### config.mk
export PLATFORM = asap7
export DESIGN_NAME = morse_sequencer
export DESIGN_NICKNAME = d
export VERILOG_FILES = /design/src/rtl/morse_pkg.sv /design/src/rtl/morse_pattern_rom.sv /design/src/rtl/morse_sequencer.sv
export SDC_FILE = /design/constraint.sdc
export NUM_CORES = 1
export LEC_CHECK = 0
export BUFFER_PORTS_ARGS = -buffer_cell BUFx4_ASAP7_75t_R
export CAP_MARGIN = 20
export CORE_MARGIN = 1
export CORE_UTILIZATION = 55
export CORNER = TC
export CTS_CLUSTER_DIAMETER = 25
export CTS_CLUSTER_SIZE = 20
export DETAILED_ROUTE_END_ITERATION = 10
export PLACE_DENSITY = 0.82
export SETUP_SLACK_MARGIN = 2.0
export SYNTH_ARGS = -nofsm -noshare
export SYNTH_HDL_FRONTEND = slang
export SYNTH_SLANG_ARGS = --single-unit
### constraint.sdc
# times in ps, capacitances in fF
create_clock -name clk -period 392 [get_ports clk]
set_input_delay 39.2 -clock clk [delete_from_list [all_inputs] [get_ports clk]]
set_output_delay 39.2 -clock clk [all_outputs]
set_load 3 [all_outputs]
### src/rtl/morse_pkg.sv
// Shared types, constants and helpers for the Morse character sequencer.
// The pattern builder turns a compact element list into a MSB-first on/off unit stream.
package morse_pkg;

  typedef enum logic [1:0] {
    IDLE = 2'd0,
    LOAD = 2'd1,
    SEND = 2'd2
  } state_t;

  localparam int MAX_UNITS = 21;
  localparam int LEN_W     = 5;

  localparam logic [6:0] ASC_SPACE = 7'h20;
  localparam logic [6:0] ASC_0     = 7'h30;
  localparam logic [6:0] ASC_A     = 7'h41;
  localparam logic [6:0] ASC_Z     = 7'h5A;
  localparam logic [6:0] ASC_LA    = 7'h61;
  localparam logic [6:0] ASC_LZ    = 7'h7A;

  typedef struct packed {
    logic [MAX_UNITS-1:0] pattern;
    logic [LEN_W-1:0]     len;
  } morse_entry_t;

  function automatic logic [6:0] fold_case(input logic [6:0] c);
    if ((c >= ASC_LA) && (c <= ASC_LZ)) begin
      return c - 7'h20;
    end else begin
      return c;
    end
  endfunction

  // n elements, listed MSB-first in code (1 = dash); gaps and the 2-unit tail are added here.
  function automatic morse_entry_t expand(input logic [2:0] n, input logic [4:0] code);
    morse_entry_t         e;
    logic [MAX_UNITS-1:0] acc;
    logic [4:0]           rest;
    int                   units;
    acc   = '0;
    rest  = code;
    units = 0;
    for (int i = 0; i < 5; i++) begin
      if (i < int'(n)) begin
        if (i != 0) begin
          acc   = acc << 1;
          units = units + 1;
        end
        if (rest[4]) begin
          acc   = (acc << 3) | MAX_UNITS'(3'b111);
          units = units + 3;
        end else begin
          acc   = (acc << 1) | MAX_UNITS'(1'b1);
          units = units + 1;
        end
        rest = rest << 1;
      end
    end
    units     = units + 2;
    acc       = acc << 2;
    e.pattern = acc << (MAX_UNITS - units);
    e.len     = LEN_W'(units);
    return e;
  endfunction

endpackage

### src/rtl/morse_pattern_rom.sv
// Combinational character-to-pattern lookup; unsupported codes return len = 0.
module morse_pattern_rom
  import morse_pkg::*;
(
  input  logic [6:0]           char_code,
  output logic [MAX_UNITS-1:0] pattern,
  output logic [LEN_W-1:0]     len
);

  morse_entry_t entry;

  // one item per supported code; expand() collapses to constants
  always_comb begin
    entry = '0;
    case (char_code)
      ASC_SPACE: entry = '{pattern: '0, len: LEN_W'(3)};
      7'h30: entry = expand(3'd5, 5'b11111);
      7'h31: entry = expand(3'd5, 5'b01111);
      7'h32: entry = expand(3'd5, 5'b00111);
      7'h33: entry = expand(3'd5, 5'b00011);
      7'h34: entry = expand(3'd5, 5'b00001);
      7'h35: entry = expand(3'd5, 5'b00000);
      7'h36: entry = expand(3'd5, 5'b10000);
      7'h37: entry = expand(3'd5, 5'b11000);
      7'h38: entry = expand(3'd5, 5'b11100);
      7'h39: entry = expand(3'd5, 5'b11110);
      7'h41: entry = expand(3'd2, 5'b01000);
      7'h42: entry = expand(3'd4, 5'b10000);
      7'h43: entry = expand(3'd4, 5'b10100);
      7'h44: entry = expand(3'd3, 5'b10000);
      7'h45: entry = expand(3'd1, 5'b00000);
      7'h46: entry = expand(3'd4, 5'b00100);
      7'h47: entry = expand(3'd3, 5'b11000);
      7'h48: entry = expand(3'd4, 5'b00000);
      7'h49: entry = expand(3'd2, 5'b00000);
      7'h4A: entry = expand(3'd4, 5'b01110);
      7'h4B: entry = expand(3'd3, 5'b10100);
      7'h4C: entry = expand(3'd4, 5'b01000);
      7'h4D: entry = expand(3'd2, 5'b11000);
      7'h4E: entry = expand(3'd2, 5'b10000);
      7'h4F: entry = expand(3'd3, 5'b11100);
      7'h50: entry = expand(3'd4, 5'b01100);
      7'h51: entry = expand(3'd4, 5'b11010);
      7'h52: entry = expand(3'd3, 5'b01000);
      7'h53: entry = expand(3'd3, 5'b00000);
      7'h54: entry = expand(3'd1, 5'b10000);
      7'h55: entry = expand(3'd3, 5'b00100);
      7'h56: entry = expand(3'd4, 5'b00010);
      7'h57: entry = expand(3'd3, 5'b01100);
      7'h58: entry = expand(3'd4, 5'b10010);
      7'h59: entry = expand(3'd4, 5'b10110);
      7'h5A: entry = expand(3'd4, 5'b11000);
      default: entry = '0;
    endcase
  end

  assign pattern = entry.pattern;
  assign len     = entry.len;

endmodule

### src/rtl/morse_sequencer.sv
// Accepts one ASCII character at a time and keys it out as Morse, UNIT_DIV clocks per unit.
// Every output is a register; char_ready/busy are loaded from the next-state decode.
module morse_sequencer
  import morse_pkg::*;
#(
  parameter int UNIT_DIV = 6000000
) (
  input  logic       clk,
  input  logic       rst,
  input  logic [6:0] char_in,
  input  logic       char_valid,
  output logic       char_ready,
  input  logic       abort,
  output logic       key_out,
  output logic       busy,
  output logic       char_done,
  output logic       char_err
);

  localparam int            PW        = $clog2(UNIT_DIV);
  localparam logic [PW-1:0] PRESC_MAX = PW'(UNIT_DIV - 1);

  state_t               state, state_next;
  logic [6:0]           code, code_next;
  logic [MAX_UNITS-1:0] pattern, pattern_next;
  logic [LEN_W-1:0]     count, count_next;
  logic [PW-1:0]        presc, presc_next;
  logic                 key_next, done_next, err_next;
  logic [MAX_UNITS-1:0] rom_pattern;
  logic [LEN_W-1:0]     rom_len;

  morse_pattern_rom u_rom (
    .char_code (code),
    .pattern   (rom_pattern),
    .len       (rom_len)
  );

  // next-state and next-output decode
  always_comb begin
    state_next   = state;
    code_next    = code;
    pattern_next = pattern;
    count_next   = count;
    presc_next   = presc;
    key_next     = key_out;
    done_next    = 1'b0;
    err_next     = 1'b0;
    case (state)
      IDLE: begin
        key_next = 1'b0;
        if (char_valid) begin
          state_next = LOAD;
          code_next  = fold_case(char_in);
        end else begin
          state_next = IDLE;
        end
      end
      LOAD: begin
        if (abort) begin
          state_next = IDLE;
          key_next   = 1'b0;
        end else if (rom_len == LEN_W'(0)) begin
          state_next = IDLE;
          key_next   = 1'b0;
          err_next   = 1'b1;
        end else begin
          state_next   = SEND;
          pattern_next = rom_pattern;
          count_next   = rom_len;
          presc_next   = '0;
          key_next     = rom_pattern[MAX_UNITS-1];
        end
      end
      SEND: begin
        if (abort) begin
          state_next   = IDLE;
          key_next     = 1'b0;
          count_next   = '0;
          presc_next   = '0;
          pattern_next = '0;
        end else if (presc == PRESC_MAX) begin
          presc_next = '0;
          // last unit of the character just finished
          if (count == LEN_W'(1)) begin
            state_next   = IDLE;
            key_next     = 1'b0;
            done_next    = 1'b1;
            count_next   = '0;
            pattern_next = '0;
          end else begin
            count_next   = count - LEN_W'(1);
            pattern_next = pattern << 1;
            key_next     = pattern[MAX_UNITS-2];
          end
        end else begin
          presc_next = presc + PW'(1);
        end
      end
      default: begin
        state_next = IDLE;
        key_next   = 1'b0;
      end
    endcase
  end

  // state and output registers
  always_ff @(posedge clk) begin
    if (rst) begin
      state      <= IDLE;
      code       <= '0;
      pattern    <= '0;
      count      <= '0;
      presc      <= '0;
      key_out    <= 1'b0;
      char_done  <= 1'b0;
      char_err   <= 1'b0;
      char_ready <= 1'b1;
      busy       <= 1'b0;
    end else begin
      state      <= state_next;
      code       <= code_next;
      pattern    <= pattern_next;
      count      <= count_next;
      presc      <= presc_next;
      key_out    <= key_next;
      char_done  <= done_next;
      char_err   <= err_next;
      char_ready <= (state_next == IDLE);
      busy       <= (state_next != IDLE);
    end
  end

endmodule

-- Word level (Yosys, flattened, before mapping)
Memories as Yosys holds them, arrays and structs flattened. A register that Yosys moved wholly into a read port is not among the register bits.
Cells that the tools add are included.
Widths: inputs -> output; s select.
- bits in registers: 62
- bits in latches: 0
- memory bits (writable): 0
- bits in read-only memories: 3072
- output and inout port bits: 5
- word-level logic and storage cells: 72
- memories kept: 1
- $add $sub $neg: 3
- multipliers: 0
- div/mod/pow operators: 0
- magnitude comparators: 2
- equality and inequality tests: 7
- shifts and indexed selects: 0
- mux-type cells: 35
- bitwise logic cells: 3
- reductions and logical operators: 11
- memories (name ; depth ; bits a word ; read ports ; clocked after memory_dff ; wr ports ; line ; text):
    (no name shown) ; 128 ; 24 ; 1 ; 1 ; 0 ; morse_pattern_rom.sv:15 ; case (char_code)
- operators with widths (kind ; count):
    $mux 20 ; 5
    $mux 23 ; 4
    $pmux 23 s2 ; 1
    $pmux 20 s2 ; 1
    $mux 5 ; 5
    $add 23x1->23 const B ; 1
    $eq 23x23->1 const B ; 1
    $mux 7 ; 3
    $mux 2 ; 5
    $pmux 5 s2 ; 1
    $mux 1 ; 8
    $ge 7x7->1 const B ; 1
    $le 7x7->1 const B ; 1
    $sub 7x6->7 const B ; 1
    $pmux 2 s3 ; 1
    $eq 5x1->1 const B ; 1
    $logic_not 5->1 ; 1
    $sub 5x1->5 const B ; 1
    $logic_not 2->1 ; 2
    $ne 2x2->1 const B ; 2
    $reduce_and 4->1 ; 1
    $reduce_bool 2->1 ; 2
    $reduce_or 4->1 ; 1
    $ne 3x3->1 const B ; 1
    other kinds (8) ; 10

-- Depth between registers and ports, before layout
Gate-level depths: netlist of run 1.
- word-level depth: 6
- gate-level depth with buffers: 11
- mapped depth without buffers: 8

-- By module
A second synthesis of run 1 with hierarchy kept.
- cells, all modules: 519
- area total of the unflattened synthesis: 61.892 um2
- modules (own cells, without submodules) (module ; times used ; cells an instance ; area each (um2) ; seq. area each (um2)):
    morse_sequencer ; 1 ; 372 ; 47.181 ; 18.079
    morse_pattern_rom ; 1 ; 147 ; 14.711 ; 0.000

-- Worst setup path after synthesis of run 1
OpenSTA, ideal clock, no wires.
- kind: register to register
- from: register presc[9]
- to: register pattern[12]
- arrival: 306.5 ps
- required time: 371.3 ps
- setup slack: 64.8 ps
- cell stages (with the launch flop): 9
- period minus slack after synthesis: 327.2 ps
- path through: DFFHQNx1 AND4x1 AND5x1 AND5x2 NOR2x2 BUFx2 OA33x2 OA21x2 NOR2x1
- cells in the longest elaborated chain, start to end: 3
- RTL lines (what ; line ; text):
    from (decl) ; morse_sequencer.sv:27 ; logic [PW-1:0] presc, presc_next;
    from (signal assigned) ; morse_sequencer.sv:124 ; presc <= presc_next;
    $eq 23x23->1 ; morse_sequencer.sv:81 ; end else if (presc == PRESC_MAX) begin
    $ne 3x3->1 (no source line) ; -- ;
    $reduce_and 4->1 (no source line) ; -- ;
    to (signal assigned) ; morse_sequencer.sv:122 ; pattern <= pattern_next;
    to (decl) ; morse_sequencer.sv:25 ; logic [MAX_UNITS-1:0] pattern, pattern_next;
No other way between the ends.
A chain may end at the register's enable or synchronous reset.

-- Worst setup path after layout of run 1
- from: register presc[12]
- to: register presc[3]
- cells in the longest elaborated chain, start to end: 4
- RTL lines (what ; line ; text):
    $eq 23x23->1 ; morse_sequencer.sv:81 ;
    $mux 23 ; morse_sequencer.sv:81 ;
    $mux 23 ; morse_sequencer.sv:75 ; if (abort) begin
    $pmux 23 s2 ; morse_sequencer.sv:48 ; case (state)
No other way between the ends.

==> results.sh, run 1 <==
export IMPL_endpoint_kind="flop"
export IMPL_yosys_cell_count_top_type="DFFHQNx1"
export IMPL_p_total_mw=0.506
export IMPL_grt_max_degree=26
export IMPL_grt_pass1_vias=3680
export IMPL_yosys_area_top_type="DFFHQNx1"
export IMPL_place_inst=537
export IMPL_seq_area_frac_synth_pct=39.0
export IMPL_ff_latch_area_sq_um=23.9
export IMPL_slowest_stage="DFFHQNx1"
export IMPL_root_buffer="BUFx2"
export IMPL_period_needed_ps=374
export IMPL_syn_area_per_cell_sq_um=0.132
export IMPL_final_nets=483
export IMPL_crit_family="simple AND/OR/NAND/NOR gates"
export IMPL_drtIter0Drc=120
export IMPL_slew_viol_final=0
export IMPL_row_count=38
export IMPL_ys_flop_type="DFFHQNx1"
export IMPL_worst_pin_slew_ps=116
export IMPL_viasPerCell=7.45
export IMPL_postRouteAntennaNets=0
export IMPL_dieArea_sq_um=158
export IMPL_drive_gt1_share_pct=34.2
export IMPL_routed_wl_m3_um=495
export IMPL_max_freq_mhz=2670
export IMPL_synth_nets=474
export IMPL_slew_headroom_pct=63.8
export IMPL_cts_max_path_buffers=2
export IMPL_ys_top_cells_by_count="DFFHQNx1 (82), AO21x1 (39), OR3x1 (32)"
export IMPL_vias=4122
export IMPL_status="finished clean"
export IMPL_coreArea_sq_um=108
export IMPL_place_gp_congestion=0.540
export IMPL_stdcell_count=553
export IMPL_vdd_drop_max_uv=4180
export IMPL_post_dp_hpwl_um=734
export IMPL_placed_cell_area_sq_um=63.7
export IMPL_synth_warnings=1
export IMPL_synth_cell_types=39
export IMPL_worstSetupPathType="reg -> reg"
export IMPL_leakage_nw=60.4
export IMPL_place_ws_ps=30.9
export IMPL_port_buffers=15
export IMPL_htree_levels=3
export IMPL_grt_pass1_wl_um=1680
export IMPL_ys_seq_elements=82
export IMPL_clk_latency_ps=69
export IMPL_worst_path_buf_inv=1
export IMPL_drt_pass1_iterations=6
export IMPL_overflow=0
export IMPL_grt_total_usage_pct=7.87
export IMPL_finalHoldViolations=0
export IMPL_utilization_pct=60.5
export IMPL_drt_total_wl_um=1020
export IMPL_num_antenna_cells=0
export IMPL_synth_area_leaders="DFFHQNx1 (39%), AO21x1 (5.6%), OR3x1 (4.6%), AND2x2 (4.4%), AND3x1 (3.9%)"
export IMPL_cts_resized=0
export IMPL_numCtsBuffers=9
export IMPL_hold_buffers=0
export IMPL_wire_per_inst_um=1.85
export IMPL_area_growth_pct=6.68
export IMPL_cap_violations=0
export IMPL_arrival_ps=440
export IMPL_yosysTopAreaCellShare_pct=39.0
export IMPL_post_route_drc_count=0
export IMPL_fp_dieW_um=12.6
export IMPL_cp_data_required_time_ps=458
export IMPL_io_pins=16
export IMPL_design_area_sq_um=65.4
export IMPL_fillCellCount=547
export IMPL_synth_area_sq_um=61.3
export IMPL_dr_wl_m4_um=98
export IMPL_tritoncts="done"
export IMPL_cts_sinks=82
export IMPL_multi_input_area_sq_um=33.3
export IMPL_setup_viol=0
export IMPL_start_util_pct=56.7
export IMPL_post_cts_setup_buffer_count=0
export IMPL_tns_ps=0
export IMPL_cpMostUsedCell="NOR2x2"
export IMPL_crit_chain="AND4x1 -> AND5x1 -> AND5x2 -> NOR2x2 -> NOR2x2 -> NOR2x1 -> BUFx3 -> AND2x2"
export IMPL_power_density_nw_per_um2=7740
export IMPL_critPathLaunchType="flop"
export IMPL_chipHeight_um=12.6
export IMPL_synthArstFlopShare_pct=0
export IMPL_timing_final_crit_share_pct=95.4
export IMPL_cpPeakStageDelay_ps=72
export IMPL_fin_skew_ps=8.26
export IMPL_worstPathMaxFanout=22
export IMPL_clkTransAtPathRegs_ps=44
export IMPL_synthCells=463
export IMPL_hold_slack_ps=14.5
export IMPL_worst_slack_ps=18.0
export IMPL_wirelength_m2_um=414
export IMPL_rsz0062_at_grt="no"
export IMPL_hp_class="in -> reg"
## flip-flops by register name, indices dropped and copies added, names as in the netlist
name	count
u_rom.entry	22
code	7
count	5
key_out	1
char_ready	1
char_done	1
pattern	18
state	2
presc	23
busy	1
char_err	1
## cells by family (layout without fill, tap and decap cells)
kind of cell / count (synthesis) / in the layout / share of synthesized area [%]
AND/OR/NAND/NOR: 175 / 175 / 27.1
AO/OA/AOI/OAI: 127 / 127 / 23.0
flip-flops: 82 / 82 / 39.0
buffers and inverters: 63 / 77 / 6.75
XOR/XNOR: 15 / 15 / 3.95
adder cells (fa/ha/maj): 1 / 1 / 0.214
## per-layer routing
metal  track usage, %  part of all wire [%]  vias up
M7                  0                     0        -
M6                  0                     0        0
M5               1.70                   1.5        0
M4               2.93                   9.6       22
M3               15.0                    48      242
M2               18.9                    40     2190
M1                  -                     -     1668
## layout make-up
class	count	area share, %
clock inverters	4	0.580
well taps	76	3.39
multi-input cells	318	50.8
repair buffers	30	4.44
inverters	31	2.23
clock buffers	12	1.96
flip-flops and latches	82	36.6
## cell usage in the layout, fill, tap and decap left out, drive strengths merged, types with 7 or more instances in the layout
cell type and count:
AO21 39, OR2 17, OA21 18, OR3 32, OR4 7, AND3 27
OAI21 9, OA22 9, INV 35, AO32 15, OA33 7, AOI21 15
NOR2 22, OA211 9, DFFHQN 82, XOR2 7, NAND2 18, AND2 32
XNOR2 8, BUF 42
## path summary, 6_finish.rpt
check | from | to | slack, ps | depth (start not counted)
worst max-delay path | presc[12]$_SDFFE_PP0P_ | presc[3]$_SDFFE_PP0P_ | 18 | 8
worst min-delay path | abort | char_done$_SDFF_PP0_ | 15 | 3
worst max register to register | presc[12]$_SDFFE_PP0P_ | presc[3]$_SDFFE_PP0P_ | 18 | 8
worst min register to register | u_rom.entry[19]$_DFF_P_ | pattern[14]$_SDFFE_PP0P_ | 57 | 2
## report_power, final
group          switching, mW  internal, mW
logic                 0.0524        0.0418
clock network         0.0890        0.0613
registers            0.00398         0.258
total                  0.145         0.361
## worst min-delay path, stage by stage
cell and delay, ps:
BUFx4 23, NOR2x1 17, AND4x1 20
No activity file was read; power rests on OpenSTA's default activity.
==> inputs of run 2 (changes only) <==
Settings changed: SYNTH_HIERARCHICAL from default to 1, SYNTH_MINIMUM_KEEP_SIZE from default to 0.
==> run 2 against run 1 <==
Net effect:
- the run now ends with negative setup slack unresolved
- highest routed layer unchanged
- final cell count up 19%
- largest power group unchanged
- wire length rose by 24%
- core utilization grew 5.6 points
- clock power rose by 11%
- critical path type unchanged
==> results.sh, run 2 <==
export IMPL_rsz0062_at_grt="yes"
export IMPL_post_route_drc_count=0
export IMPL_hold_path_end="pattern[0]$_SDFFE_PP0P_"
export IMPL_htree_levels=3
export IMPL_cts_sinks=62
export IMPL_clkTransAtPathRegs_ps=36
export IMPL_synth_cell_types=41
export IMPL_fin_skew_ps=7.45
export IMPL_root_buffer="BUFx2"
export IMPL_finalHoldViolations=0
export IMPL_slew_viol_final=0
export IMPL_row_count=38
export IMPL_layout_common_cells="DFFHQNx1 (62), INVx1 (59), BUFx3 (59)"
export IMPL_fp_dieW_um=12.6
export IMPL_endpoint_kind="flop"
export IMPL_grt_pass1_wl_um=2050
export IMPL_ys_top_cells_by_count="INVx1 (64), DFFHQNx1 (62), OA211x2 (38)"
export IMPL_cap_violations=0
export IMPL_critPathLaunchType="flop"
export IMPL_postRouteAntennaNets=0
export IMPL_synth_area_leaders="DFFHQNx1 (29%), OA211x2 (7.2%), OAI21x1 (6.2%), AO22x1 (5.7%), INVx1 (4.5%)"
export IMPL_place_gp_congestion=0.583
export IMPL_timing_final_crit_share_pct=105
export IMPL_violations="negative setup slack"
export IMPL_largest_registers="presc (23), pattern (20), code (7)"
export IMPL_whs_path_depth=3
export IMPL_synth_warnings=33
export IMPL_regMostFlops="presc"
export IMPL_tritoncts="done"
export IMPL_start_util_pct=57.3
export IMPL_drtIter0Drc=172
export IMPL_wire_per_inst_um=1.93
export IMPL_port_buffers=15
export IMPL_vias=5093
export IMPL_grt_max_degree=38
export IMPL_worst_slack_ps=-19.7
export IMPL_yosys_cell_count_top_type="INVx1"
export IMPL_seq_area_frac_synth_pct=29.2
export IMPL_power_density_nw_per_um2=7130
export IMPL_min_delay_start="rst"
export IMPL_synth_area_sq_um=61.9
export IMPL_syn_area_per_cell_sq_um=0.119
export IMPL_viasPerCell=7.74
export IMPL_utilization_pct=66.2
export IMPL_r2r_cells=12
export IMPL_post_dp_hpwl_um=904
export IMPL_final_nets=588
export IMPL_setup_viol=42
export IMPL_slew_headroom_pct=57.5
export IMPL_ff2ff_setup_slack_ps=-20
export IMPL_drt_pass1_iterations=4
export IMPL_largest_register_ffs=23
export IMPL_dieArea_sq_um=159
export IMPL_cp_data_required_time_ps=445
export IMPL_worst_pin_slew_ps=136
export IMPL_yosysTopAreaCellShare_pct=29.2
export IMPL_num_antenna_cells=0
export IMPL_clk_latency_ps=66
export IMPL_max_freq_mhz=2430
export IMPL_drive_gt1_share_pct=37.6
export IMPL_yosys_area_top_type="DFFHQNx1"
export IMPL_overflow=0
export IMPL_leakage_nw=72.1
export IMPL_io_pins=16
export IMPL_hp_class="in -> reg"
export IMPL_ys_seq_elements=62
export IMPL_synthArstFlopShare_pct=0
export IMPL_area_growth_pct=15.5
export IMPL_mostFrequentLayoutCell="DFFHQNx1"
export IMPL_cts_max_path_buffers=2
export IMPL_numCtsBuffers=9
export IMPL_hold_slack_ps=8.87
export IMPL_ys_flop_type="DFFHQNx1"
export IMPL_chipHeight_um=12.6
export IMPL_tns_ps=-419
export IMPL_coreArea_sq_um=108
export IMPL_r2r_end="presc[14]$_SDFFE_PP0P_"
export IMPL_status="complete, but fails checks"
export IMPL_worstSetupPathType="reg -> reg"
export IMPL_arrival_ps=465
export IMPL_period_needed_ps=412
export IMPL_worstPathMaxFanout=6
export IMPL_synthCells=519
export IMPL_grt_pass1_vias=4502
export IMPL_r2r_start="code[2]$_SDFFE_PP0P_"
export IMPL_grt_total_usage_pct=9.48
export IMPL_drt_total_wl_um=1270
export IMPL_vdd_drop_max_uv=6330
[run 2: changes by cell type in the layout (fill, tap and decap cells not counted), sizes merged, moves of 20 or more]
cell    previous run  this run
OAI21              9        33
BUF               42        99
OA211              9        38
INV               35        72
DFFHQN            82        62
AO22               3        27
[run 2: what timing repair did]
action                     CTS  global route
resized for setup           11             7
gates cloned                 3             2
hold buffers                 1             1
pin swaps                    9             4
setup endpoints to repair   48            50
setup buffers                7             2
hold endpoints to repair     1             1
[run 2: worst max-delay path by stage]
| stage | from | end | slack, ps | cells past startpoint |
|---|---|---|---|---|
| after floorplan | code[2]$_SDFFE_PP0P_ | presc[1]$_SDFFE_PP0P_ | -10 | 13 |
| after global placement | code[0]$_SDFFE_PP0P_ | presc[14]$_SDFFE_PP0P_ | -22 | 12 |
| after detailed placement | code[1]$_SDFFE_PP0P_ | presc[14]$_SDFFE_PP0P_ | -29 | 12 |
| after CTS | code[2]$_SDFFE_PP0P_ | presc[14]$_SDFFE_PP0P_ | -17 | 12 |
| after global routing | code[2]$_SDFFE_PP0P_ | presc[14]$_SDFFE_PP0P_ | -28 | 12 |
| final | code[2]$_SDFFE_PP0P_ | presc[14]$_SDFFE_PP0P_ | -20 | 12 |
[run 2: kinds of logic after synthesis]
group | synth area share [%]
AO/OA/AOI/OAI | 32.4
XOR/XNOR | 2.38
adder cells (fa/ha/maj) | 0.212
buffers and inverters | 11.4
flip-flops | 29.2
other | 0.0707
AND/OR/NAND/NOR | 24.3
[run 2: final cells by class]
cell class,count,area [sq um]
Inverter,67,3.12
Timing Repair inverter,1,0.0583
Clock buffer,12,1.74
Timing Repair Buffer,87,8.68
Sequential cell,62,18.1
Tie cell,2,0.0875
Tap cell,76,2.22
Clock inverter,4,0.365
Multi-Input combinational cell,347,37.2
Fill cell,540,36.5
[run 2: per-layer routing]
metal | wire length (um) | track usage, % | up-vias
M1 | - | - | 1967
M2 | 465 | 23.4 | 2705
M3 | 621 | 18.1 | 394
M4 | 159 | 2.37 | 27
M5 | 22 | 2.32 | 0
M6 | 0 | 0 | 0
M7 | 0 | 0 | -
[run 2: worst max-delay path, stage by stage, from the launching register on]
cell and delay (ps):
DFFHQNx1 69, INVx3 20, AO21x1 24, AND3x1 28, NOR2x1 13, AO21x2 29, AO21x2 26, OR5x1 43
AND4x2 30, BUFx6f 22, OA211x2 41, XNOR2x2 33, AND2x2 20
[run 2: power breakdown]
part           leakage (nW)  switching (mW)  total [mW]  internal, mW
sequential             13.7         0.00687       0.206         0.199
combinational          55.7          0.0652       0.136        0.0709
clock                  2.79          0.0777       0.167        0.0895
total                  72.1           0.150       0.509         0.360
[run 2: stage by stage]
stage          area [sq um]  cells  setup WS (ps)  total power [mW]
2_1_floorplan          63.1    520          -10.1             0.320
3_3_place_gp           67.4    626          -21.6             0.339
3_5_place_dp           67.4    626          -29.0             0.341
4_1_cts                70.7    653          -17.5             0.505
5_1_grt                71.5    658          -28.2             0.521
6_report               71.5    658          -19.7             0.509
==> inputs of run 3 (changes only) <==
Clock period 392 ps to 460 ps, I/O delays scaled along.
==> run 3 against run 2 <==
Net effect:
- wire length decreased by 9.6%
- critical path depth unchanged
- largest power group unchanged
- critical endpoint is now presc[17]$_SDFFE_PP0P_
- sequential share of layout area increased by 2.7 points
- die area unchanged
- the flow now finishes without violations
==> results.sh, run 3 (synthesized netlist as in run 2, its figures left out) <==
export IMPL_post_dp_hpwl_um=812
export IMPL_timing_final_crit_share_pct=97.8
export IMPL_grt_max_degree=38
export IMPL_post_route_drc_count=0
export IMPL_min_delay_start="abort"
export IMPL_vias=4696
export IMPL_whs_path_depth=3
export IMPL_grt_total_usage_pct=8.84
export IMPL_endpoint_kind="flop"
export IMPL_r2r_start="code[6]$_SDFFE_PP0P_"
export IMPL_leakage_nw=59.2
export IMPL_regMostFlops="presc"
export IMPL_viasPerCell=7.84
export IMPL_place_inst=582
export IMPL_fillCellCount=569
export IMPL_finalHoldViolations=0
export IMPL_postRouteAntennaNets=0
export IMPL_num_antenna_cells=0
export IMPL_coreArea_sq_um=108
export IMPL_io_pins=16
export IMPL_r2r_end="presc[17]$_SDFFE_PP0P_"
export IMPL_critPathLaunchType="flop"
export IMPL_numCtsBuffers=9
export IMPL_overflow=0
export IMPL_htree_levels=3
export IMPL_drt_pass1_iterations=4
export IMPL_stdcell_count=599
export IMPL_area_growth_pct=4.26
export IMPL_grt_pass1_wl_um=1920
export IMPL_tns_ps=0
export IMPL_slew_headroom_pct=57.7
export IMPL_ff_latch_area_sq_um=18.1
export IMPL_drive_gt1_share_pct=29.6
export IMPL_setup_viol=0
export IMPL_drt_total_wl_um=1150
export IMPL_clk_latency_ps=63
export IMPL_cts_sinks=62
export IMPL_hold_slack_ps=16.6
export IMPL_dieArea_sq_um=159
export IMPL_p_total_mw=0.358
export IMPL_start_util_pct=57.3
export IMPL_worstSetupPathType="reg -> reg"
export IMPL_place_gp_congestion=0.558
export IMPL_worstPathMaxFanout=28
export IMPL_r2r_cells=12
export IMPL_arrival_ps=508
export IMPL_fp_dieW_um=12.6
export IMPL_chipHeight_um=12.6
export IMPL_max_freq_mhz=2220
export IMPL_largest_registers="presc (23), pattern (20), code (7)"
export IMPL_hp_class="in -> reg"
export IMPL_rsz0062_at_grt="yes"
export IMPL_slew_viol_final=0
export IMPL_vdd_drop_max_uv=2350
export IMPL_period_needed_ps=450
export IMPL_status="finished clean"
export IMPL_clkTransAtPathRegs_ps=30
export IMPL_largest_register_ffs=23
export IMPL_row_count=38
export IMPL_root_buffer="BUFx2"
export IMPL_port_buffers=15
export IMPL_final_nets=531
export IMPL_fin_skew_ps=5.26
export IMPL_cp_data_required_time_ps=518
export IMPL_cts_max_path_buffers=2
export IMPL_multi_input_area_sq_um=36.7
export IMPL_cap_violations=0
export IMPL_grt_pass1_vias=4173
export IMPL_layout_common_cells="INVx1 (62), DFFHQNx1 (62), OA211x2 (38)"
export IMPL_power_density_nw_per_um2=5540
export IMPL_tritoncts="done"
export IMPL_drtIter0Drc=173
export IMPL_worst_pin_slew_ps=135
export IMPL_wire_per_inst_um=1.91
export IMPL_hold_path_end="char_err$_SDFF_PP0_"
export IMPL_ff2ff_setup_slack_ps=10
[run 3: cell types whose count changed in the layout (fill, tap and decap cells not counted), sizes merged]
cell,change
BUF,-54
INV,-4
OR2,-1
[run 3: metal layers]
| layer | global-route usage, % | wire (um) | vias up |
|---|---|---|---|
| M6 | 0 | 0 | 0 |
| M5 | 2.06 | 15 | 0 |
| M3 | 16.8 | 559 | 311 |
| M1 | - | - | 1853 |
| M7 | 0 | 0 | - |
| M2 | 21.9 | 446 | 2507 |
| M4 | 2.47 | 125 | 25 |
[run 3: worst max-delay path by stage]
stage | start | end | depth (start not counted)
6_report | code[6]$_SDFFE_PP0P_ | presc[17]$_SDFFE_PP0P_ | 12
3_3_place_gp | code[2]$_SDFFE_PP0P_ | presc[14]$_SDFFE_PP0P_ | 11
3_5_place_dp | code[2]$_SDFFE_PP0P_ | presc[11]$_SDFFE_PP0P_ | 11
2_1_floorplan | code[2]$_SDFFE_PP0P_ | presc[14]$_SDFFE_PP0P_ | 13
5_1_grt | code[4]$_SDFFE_PP0P_ | presc[17]$_SDFFE_PP0P_ | 13
4_1_cts | code[2]$_SDFFE_PP0P_ | presc[11]$_SDFFE_PP0P_ | 11
[run 3: cell type report]
class	count	area share [%]
Tap cell	76	3.43
Sequential cell	62	28.0
Clock buffer	13	1.60
Inverter	67	4.74
Timing Repair Buffer	32	5.06
Tie cell	2	0.136
Multi-Input combinational cell	346	56.9
Clock inverter	1	0.113
[run 3: what timing repair did]
action                                 in CTS  in global routing
setup buffers                               0                  2
resized for setup                           0                  3
hold buffers                                1                  0
endpoints found under the hold margin       1                  0
setup endpoints to repair                   0                 21
[run 3: where the power goes]
group / switching [mW] / internal, mW
combinational: 0.0505 / 0.0443
sequential: 0.00542 / 0.170
clock: 0.0548 / 0.0325
total: 0.111 / 0.247
[run 3: through the flow]
step,utilization [%],setup slack (ps),instance area [sq um]
after floorplan,-,32.3,61.9
after global placement,58.4,20.4,63.1
after detailed placement,58.4,8.84,63.1
after CTS,59.5,7.00,64.3
after global routing,59.7,0.777,64.5
final,59.7,10.3,64.5
[run 3: worst max-delay path, cell delays in order, from the launching register on]
cell,delay (ps)
DFFHQNx1,54
INVx1,21
INVx1,17
AND3x2,41
OA21x2,39
OR2x2,26
AO32x1,25
OR5x1,26
AND4x1,43
NOR2x2,27
BUFx10,41
OR5x1,44
OA211x2,37
